[src/rtl/fetch_queue.sv]
// Instruction fetch queue: issues sequential fetches under a credit rule and buffers
// {pc, inst} pairs for decode; redirects flush the queue and restart fetch.
module fetch_queue #(
  parameter int              XLEN     = 32,
  parameter int              DEPTH    = 4,
  parameter logic [XLEN-1:0] RESET_PC = '0
) (
  input  logic                     clk,
  input  logic                     rst,
  output logic                     imem_en,
  output logic [XLEN-1:0]          imem_addr,
  input  logic [31:0]              imem_data,
  input  logic                     redirect_valid,
  input  logic [XLEN-1:0]          redirect_pc,
  output logic                     out_valid,
  input  logic                     out_ready,
  output logic [XLEN-1:0]          out_pc,
  output logic [31:0]              out_inst,
  output logic [XLEN-1:0]          out_pc_plus_4,
  output logic [$clog2(DEPTH):0]   occupancy
);

  localparam int PW = $clog2(DEPTH);
  localparam int CW = PW + 1;

  logic [XLEN-1:0] fetch_pc;
  logic [XLEN-1:0] req_pc;
  logic            in_flight;
  logic [PW-1:0]   rd_ptr;
  logic [PW-1:0]   wr_ptr;
  logic [CW-1:0]   count;
  logic [XLEN-1:0] pc_mem   [DEPTH];
  logic [31:0]     inst_mem [DEPTH];
  logic [XLEN-1:0] redirect_addr;
  logic [CW:0]     credit_used;
  logic            push;
  logic            pop;

  // An outstanding request already owns a slot, so it counts against free space.
  assign redirect_addr = {redirect_pc[XLEN-1:2], 2'b00};
  assign credit_used   = {1'b0, count} + {{CW{1'b0}}, in_flight};
  assign imem_en       = rst & (redirect_valid | (credit_used < (CW+1)'(DEPTH)));
  assign imem_addr     = redirect_valid ? redirect_addr : {fetch_pc[XLEN-1:2], 2'b00};

  assign push          = in_flight & ~redirect_valid;
  assign out_valid     = (count != '0) & ~redirect_valid;
  assign pop           = out_valid & out_ready;

  assign out_pc        = pc_mem[rd_ptr];
  assign out_inst      = inst_mem[rd_ptr];
  assign out_pc_plus_4 = out_pc + XLEN'(4);
  assign occupancy     = count;

  always_ff @(posedge clk or negedge rst) begin
    if (!rst) begin
      fetch_pc  <= RESET_PC;
      req_pc    <= RESET_PC;
      in_flight <= 1'b0;
      rd_ptr    <= '0;
      wr_ptr    <= '0;
      count     <= '0;
    end else begin
      in_flight <= imem_en;
      if (imem_en) begin
        req_pc   <= imem_addr;
        fetch_pc <= imem_addr + XLEN'(4);
      end
      if (redirect_valid) begin
        rd_ptr <= '0;
        wr_ptr <= '0;
        count  <= '0;
      end else begin
        if (push) wr_ptr <= wr_ptr + 1'b1;
        if (pop)  rd_ptr <= rd_ptr + 1'b1;
        if (push && !pop)
          count <= count + 1'b1;
        else if (!push && pop)
          count <= count - 1'b1;
      end
    end
  end

  // Storage needs no reset; an entry is only read once count says it was written.
  always_ff @(posedge clk) begin
    if (push) begin
      pc_mem[wr_ptr]   <= req_pc;
      inst_mem[wr_ptr] <= imem_data;
    end
  end

endmodule

[config.mk]
export PLATFORM = ihp-sg13g2
export DESIGN_NAME = fetch_queue
export DESIGN_NICKNAME = d
export VERILOG_FILES = /design/src/rtl/fetch_queue.sv
export SDC_FILE = /design/constraint.sdc
export NUM_CORES = 1
export LEC_CHECK = 0
export ABC_AREA = 1
export BUFFER_PORTS_ARGS = -buffer_cell sg13g2_buf_4
export CORE_MARGIN = 20
export CORE_UTILIZATION = 30
export CTS_CLUSTER_SIZE = 5
export DETAILED_ROUTE_END_ITERATION = 8
export PLACE_DENSITY = 0.6
export SETUP_SLACK_MARGIN = 0.1
export SYNTH_ARGS = -nofsm -noshare
export SYNTH_HDL_FRONTEND = slang
export SYNTH_SLANG_ARGS = --single-unit
[constraint.sdc]
create_clock -name clk -period 3.1 [get_ports clk]
set_input_delay 0.465 -clock clk [delete_from_list [all_inputs] [get_ports clk]]
set_output_delay 0.465 -clock clk [all_outputs]
set_load 0.02 [all_outputs]
==> results of run 1 <==
-- final timing paths --
| kind | startpoint | to | slack [ps] | depth (start not counted) |
|---|---|---|---|---|
| max | rd_ptr[1]$_DFFE_PN0P_ | out_pc_plus_4[8] | -490 | 34 |
| min | pc_mem[2][20]$_DFFE_PP_ | pc_mem[2][20]$_DFFE_PP_ | 280 | 2 |
| max reg2reg | fetch_pc[2]$_DFFE_PN0P_ | fetch_pc[31]$_DFFE_PN0P_ | 530 | 16 |
| min reg2reg | pc_mem[2][20]$_DFFE_PP_ | pc_mem[2][20]$_DFFE_PP_ | 280 | 2 |
| max in group asynchronous | rst | rd_ptr[1]$_DFFE_PN0P_ | 1720 | 5 |
| min in group asynchronous | rst | req_pc[12]$_DFFE_PN0P_ | 370 | 1 |
-- critical path, delay by kind of cell (launching register included) --
family / cells / cell delay (ps)
compound gates: 3 / 250
simple gates: 2 / 180
buf+inv: 29 / 2170
flops: 1 / 210
-- cell families (layout without fill, tap and decap cells) --
kind of cell           count (synthesis)  count (layout)  share of synthesized area
AND/OR/NAND/NOR                      654             654                      0.184
AO/OA/AOI/OAI                        511             511                      0.172
flip-flops                           316             316                      0.558
buffers and inverters                312             808                     0.0756
XOR/XNOR                              19              19                    0.00995
other                                  2             254                   0.000523
-- power by group through the flow --
stage               logic [mW]  registers, mW  clock network [mW]
global placement          4.68           8.06                   0
floorplan                 2.72           7.91                   0
finish                    5.36           8.04                5.34
detailed placement        4.76           8.08                   0
global route              5.92           8.15                5.58
CTS                       5.11           8.05                5.39
-- layer usage --
layer   vias up  global-route usage  wire (um)
Metal2     6420               0.169      33600
Metal3      309               0.113      27800
Metal1     7404                   -          -
Metal4        0             0.00340       2260
Metal5        -                   0          0
-- synth_stat cells (2+ instances only) --
cell type / number / share of area
a21o_1: 16 / 0.0073
a21oi_1: 133 / 0.044
a22oi_1: 37 / 0.014
and2_1: 10 / 0.0033
buf_1: 119 / 0.031
buf_2: 3 / 0.00098
buf_4: 2 / 0.0010
buf_8: 4 / 0.0034
dfrbpq_1: 316 / 0.56
inv_1: 180 / 0.035
inv_4: 2 / 0.00079
nand2_1: 489 / 0.13
nand2_2: 11 / 0.0043
nand2b_1: 10 / 0.0033
nand3_1: 47 / 0.015
nand4_1: 10 / 0.0039
nor2_1: 37 / 0.0097
nor2b_1: 8 / 0.0026
nor3_1: 17 / 0.0056
nor3_2: 10 / 0.0059
o21ai_1: 325 / 0.11
xnor2_1: 14 / 0.0073
xor2_1: 5 / 0.0026
-- repair_timing --
action | 4_1_cts | 5_1_grt
setup buffers | 125 | 18
resized for setup | 32 | 45
pin swaps | 7 | 20
setup endpoints to repair | 12 | 27
-- area by class of cell --
class	count	area, sq um	share of cell area
sequential	316	15500	0.408
multi-input combinational	1184	10200	0.269
timing repair buffer	542	5660	0.149
clock buffer	82	3700	0.0974
tie	254	1840	0.0486
inverter	183	1040	0.0274
clock inverter	1	5.44	0.000143
-- metrics by stage --
step	hold WS [ps]	std cells	instance area, sq um
after CTS	288	2544	37600
after global routing	201	2562	37900
final	282	2562	37900
after detailed placement	281	2336	32900
after floorplan	268	2066	29600
after global placement	277	2336	32900
-- flip-flops by register name, indices dropped and copies added (netlist names) --
name       cells
pc_mem       120
req_pc        30
wr_ptr         2
rd_ptr         2
in_flight      1
fetch_pc      30
occupancy      3
inst_mem     128
==> metrics.txt, run 1 <==
Tot GR Track Use=0.0698; CTS Root Cell=buf_16; crit-path max FO=8; clock network power share=0.285; Routed wire per std cell=24.9 um; clk_skew=32.1 ps; measured slew at the worst slew-check pin=381 ps; combinational share of power=0.286; HPWL after DPL=47300 um; Max VDD drop=12200 uV; pin count of the biggest net entering global routing=17; worst-case clock buffer depth=3; Layout area overhead=36.9%; clk slew on worst S/H paths=20 ps; Fmax achieved=0.278 GHz; antenna diode instance count=0; initial core utilization=0.306; layout cell share with drive strength beyond 1=0.146; final net count=2630; RSZ-0062 raised after global routing=yes; final total power=18.7 mW; max-fanout violation count=1; sequential area share after synthesis=0.558; CTS Hold Bufs=0; TritonCTS clock tree=built; sequential share of power=0.429; initial antenna violation count=0; number of global-route vias before repair=14600; first-pass GRT wire length=97800 um; MaxCap Viol Count=0; Ports=201; CP dominant cell by count=buf_1; Post-synth top flop=dfrbpq_1; Critical Path Start Type=flop; status=finished with violations; mean instance size in the synthesized netlist=15.3 sq um; Cell Int Power=13.7 mW; fin util=0.418; Syn Std Cell Area=27700 sq um; most frequent cells in the layout=478 x nand2_1, 325 x o21ai_1, 314 x dfrbpq_1, 301 x buf_1, 248 x tiehi; final hold vios=0; Residual DRC=0; crit path kind=flop to output pin; I/O Buffers=192; Die Area=118000 sq um; commonest non-fill, non-tap cell in the layout=nand2_1; Synth Instances=1814; P_sw=5.07 mW; DRT iter0 DRCs=649; GR Overflow Total=0; Leakage=3550 nW; Die Ht=344 um; Filler cells=5574; Die Width=344 um; Sw Ratio=0.270; std cell rows=79; Unique masters post-synth=32; Pins Over Slew Limit=0; Num CTS Buffers=81; Vias/cell=5.52; CP max stage cell=dfrbpq_2; WP data arrival=3130 ps; Final Setup Violations=25; failing checks=fanout limit, setup timing; drt total wl=63700 um; Clock Latency Late Sink=330 ps; final setup margin=-492 ps; Tapcells=0; htree depth=4; pwr dens=494 nW/um^2; crit path time final=3590 ps; HP Class=flop to flop; Yosys warning total=1; TritonRoute pass-1 iters=5; pre-CTS setup slack=23.8 ps; slowest cell delay on critical path=210 ps; Worst Path Required=2630 ps; DR vias=14100; Seq cells post-synth=316; final period utilization=1.16; # clock sinks=316; antenna-violating nets left=0; CP endpoint kind=output pin; max_slew headroom=0.848; core box area=90700 sq um; TNS Setup=-5490 ps; RePlAce Congestion=0.508
Note: power is estimated with default switching activity, not from simulation.
==> inputs of run 2 (changes only) <==
CORE_UTILIZATION = 52   (was 30)
PLACE_DENSITY = 0.89   (was 0.6)
SLEW_MARGIN = 20   (was unset)
==> metrics.txt, run 2 (synthesis gave the netlist of run 1 again) <==
antenna diode instance count=0 (unchanged); Largest Register=inst_mem (unchanged); HP Class=input pin to async pin (was flop to flop); Worst Path Required=2630 ps (about the same); Tapcells=0 (unchanged); placed cell areas=32800 sq um (was 32900 sq um); CTS Root Cell=buf_8 (was buf_16); final total power=18.7 mW (about the same); initial antenna violation count=0 (unchanged); std cell rows=60 (was 79); Critical Path Start Type=flop (unchanged); initial core utilization=0.531 (was 0.306); MaxCap Viol Count=0 (unchanged); drt total wl=67800 um (was 63700 um); commonest non-fill, non-tap cell in the layout=nand2_1 (unchanged); Metal4 wire len=6200 um (was 2260 um); sequential share of power=0.434 (was 0.429); most frequent cells in the layout=481 x nand2_1, 325 x o21ai_1, 315 x dfrbpq_1, 251 x buf_1, 248 x tiehi (was 478 x nand2_1, 325 x o21ai_1, 314 x dfrbpq_1, 301 x buf_1, 248 x tiehi); Pins Over Slew Limit=0 (unchanged); crit path time final=3860 ps (was 3590 ps); clock network power share=0.283 (was 0.285); Clock Latency Late Sink=390 ps (was 330 ps); first-pass GRT wire length=99900 um (was 97800 um); CP dominant cell by count=buf_1 (unchanged); TNS Setup=-11530 ps (was -5490 ps); slowest cell delay on critical path=240 ps (was 210 ps); Largest register FFs=128 (unchanged); crit path kind=flop to output pin (unchanged); Sw Ratio=0.277 (was 0.270); final hold vios=0 (unchanged); WP data arrival=3390 ps (was 3130 ps); max-fanout violation count=1 (unchanged); Die Ht=271 um (was 344 um); layout cell share with drive strength beyond 1=0.149 (was 0.146); core box area=52300 sq um (was 90700 sq um); worst-case clock buffer depth=3 (unchanged); Max VDD drop=13900 uV (was 12200 uV); CP max stage cell=dfrbpq_2 (unchanged); final period utilization=1.24 (was 1.16); Tot GR Track Use=0.115 (was 0.0698); final net count=2592 (was 2630); number of global-route vias before repair=14300 (was 14600); max_slew headroom=0.806 (was 0.848); Num CTS Buffers=81 (unchanged); TritonRoute pass-1 iters=5 (unchanged); crit-path max FO=7 (was 8); Filler cells=2163 (was 5574); pin count of the biggest net entering global routing=17 (unchanged); Design Area, Final=37700 sq um (was 37900 sq um); Final Setup Violations=21 (was 25); Hold WS=285 ps (was 282 ps); Routed wire per std cell=26.9 um (was 24.9 um); Die Area=73400 sq um (was 118000 sq um); HPWL after DPL=45200 um (was 47300 um); GR Overflow Total=0 (unchanged); failing checks=fanout limit, setup timing (unchanged); RePlAce Congestion=0.536 (was 0.508); highest metal used=Metal5 (was Metal4); antenna-violating nets left=0 (unchanged); Fmax achieved=0.259 GHz (was 0.278 GHz); DR vias=15100 (was 14100); CP endpoint kind=output pin (unchanged); Leakage=1250 nW (was 3550 nW); Ports=201 (unchanged); TritonCTS clock tree=built (unchanged); P_sw=5.19 mW (was 5.07 mW); clk_skew=16.2 ps (was 32.1 ps); multi-input logic area=10200 sq um (about the same); final setup margin=-756 ps (was -492 ps); status=finished with violations (unchanged); Die Width=271 um (was 344 um); I/O Buffers=192 (unchanged); measured slew at the worst slew-check pin=485 ps (was 381 ps); RSZ-0062 raised after global routing=yes (unchanged); combinational share of power=0.283 (was 0.286); htree depth=4 (unchanged); Top Registers=inst_mem (128), pc_mem (120) (unchanged); Layout area overhead=35.8% (was 36.9%); FF+latch area=15500 sq um (about the same); # clock sinks=316 (unchanged); Residual DRC=0 (unchanged); Metal3 wire len=27100 um (was 27800 um); DRT iter0 DRCs=1205 (was 649); clk slew on worst S/H paths=20 ps (about the same); pwr dens=497 nW/um^2 (was 494 nW/um^2); Cell Int Power=13.5 mW (was 13.7 mW); Vias/cell=6.00 (was 5.52); WL Metal2=34400 um (was 33600 um)
[run 2: cell count changes in the layout (fill, tap and decap cells not counted), moves of 2 or more]
cell     delta
nor2b_1     +3
buf_4       +2
nand2_2     -3
buf_1      -50
nor2b_2     -3
buf_16      -3
a21oi_2     -2
nand2_1     +3
buf_2       +6
a21oi_1     +2
buf_8       +7
[run 2: layer usage]
metal	vias up	global-route usage
Metal1	7333	-
Metal2	6869	0.299
Metal3	917	0.165
Metal4	16	0.0102
Metal5	-	0
[run 2: final timing paths]
kind	startpoint	end	slack [ps]	cells after the start
worst max-delay path	rd_ptr[0]$_DFFE_PN0P_	out_pc_plus_4[10]	-760	33
worst min-delay path	rst	fetch_pc[13]$_DFFE_PN0P_	290	1
worst max register to register	fetch_pc[2]$_DFFE_PN0P_	fetch_pc[28]$_DFFE_PN0P_	380	17
worst min register to register	req_pc[4]$_DFFE_PN0P_	req_pc[4]$_DFFE_PN0P_	290	2
max in group asynchronous	rst	fetch_pc[29]$_DFFE_PN0P_	2070	4
min in group clk	req_pc[4]$_DFFE_PN0P_	req_pc[4]$_DFFE_PN0P_	290	2
[run 2: worst max-delay path: cells and delay by family, from the launching register on]
| family | cells | cell delay, ps |
|---|---|---|
| buffers and inverters | 25 | 1940 |
| AND/OR/NAND/NOR | 7 | 720 |
| flip-flops | 1 | 240 |
| AO/OA/AOI/OAI | 1 | 100 |
[run 2: per-stage QoR]
step | setup slack, ps | cells | utilization
after detailed placement | -131 | 2332 | 0.628
after CTS | -307 | 2500 | 0.712
after floorplan | 20.8 | 2066 | -
final | -756 | 2524 | 0.721
after global routing | -903 | 2524 | 0.721
after global placement | -26.4 | 2332 | 0.628
[run 2: layout make-up]
type	instances	area share
multi-input combinational	1184	0.271
clock inverter	1	0.000145
sequential	316	0.411
clock buffer	82	0.0976
inverter	183	0.0276
timing repair buffer	504	0.144
tie	254	0.0489
[run 2: power by group through the flow]
stage | logic, mW | registers, mW | clock network, mW
finish | 5.30 | 8.13 | 5.30
detailed placement | 4.69 | 8.11 | 0
floorplan | 2.72 | 7.91 | 0
CTS | 4.93 | 8.10 | 5.29
global placement | 4.51 | 8.06 | 0
global route | 5.74 | 8.23 | 5.48
[run 2: what timing repair did]
action	in CTS	in global routing
pin swaps	17	20
gates cloned	0	0
hold buffers	0	0
setup endpoints to repair	12	24
gates resized for setup	18	60
setup buffers	85	24
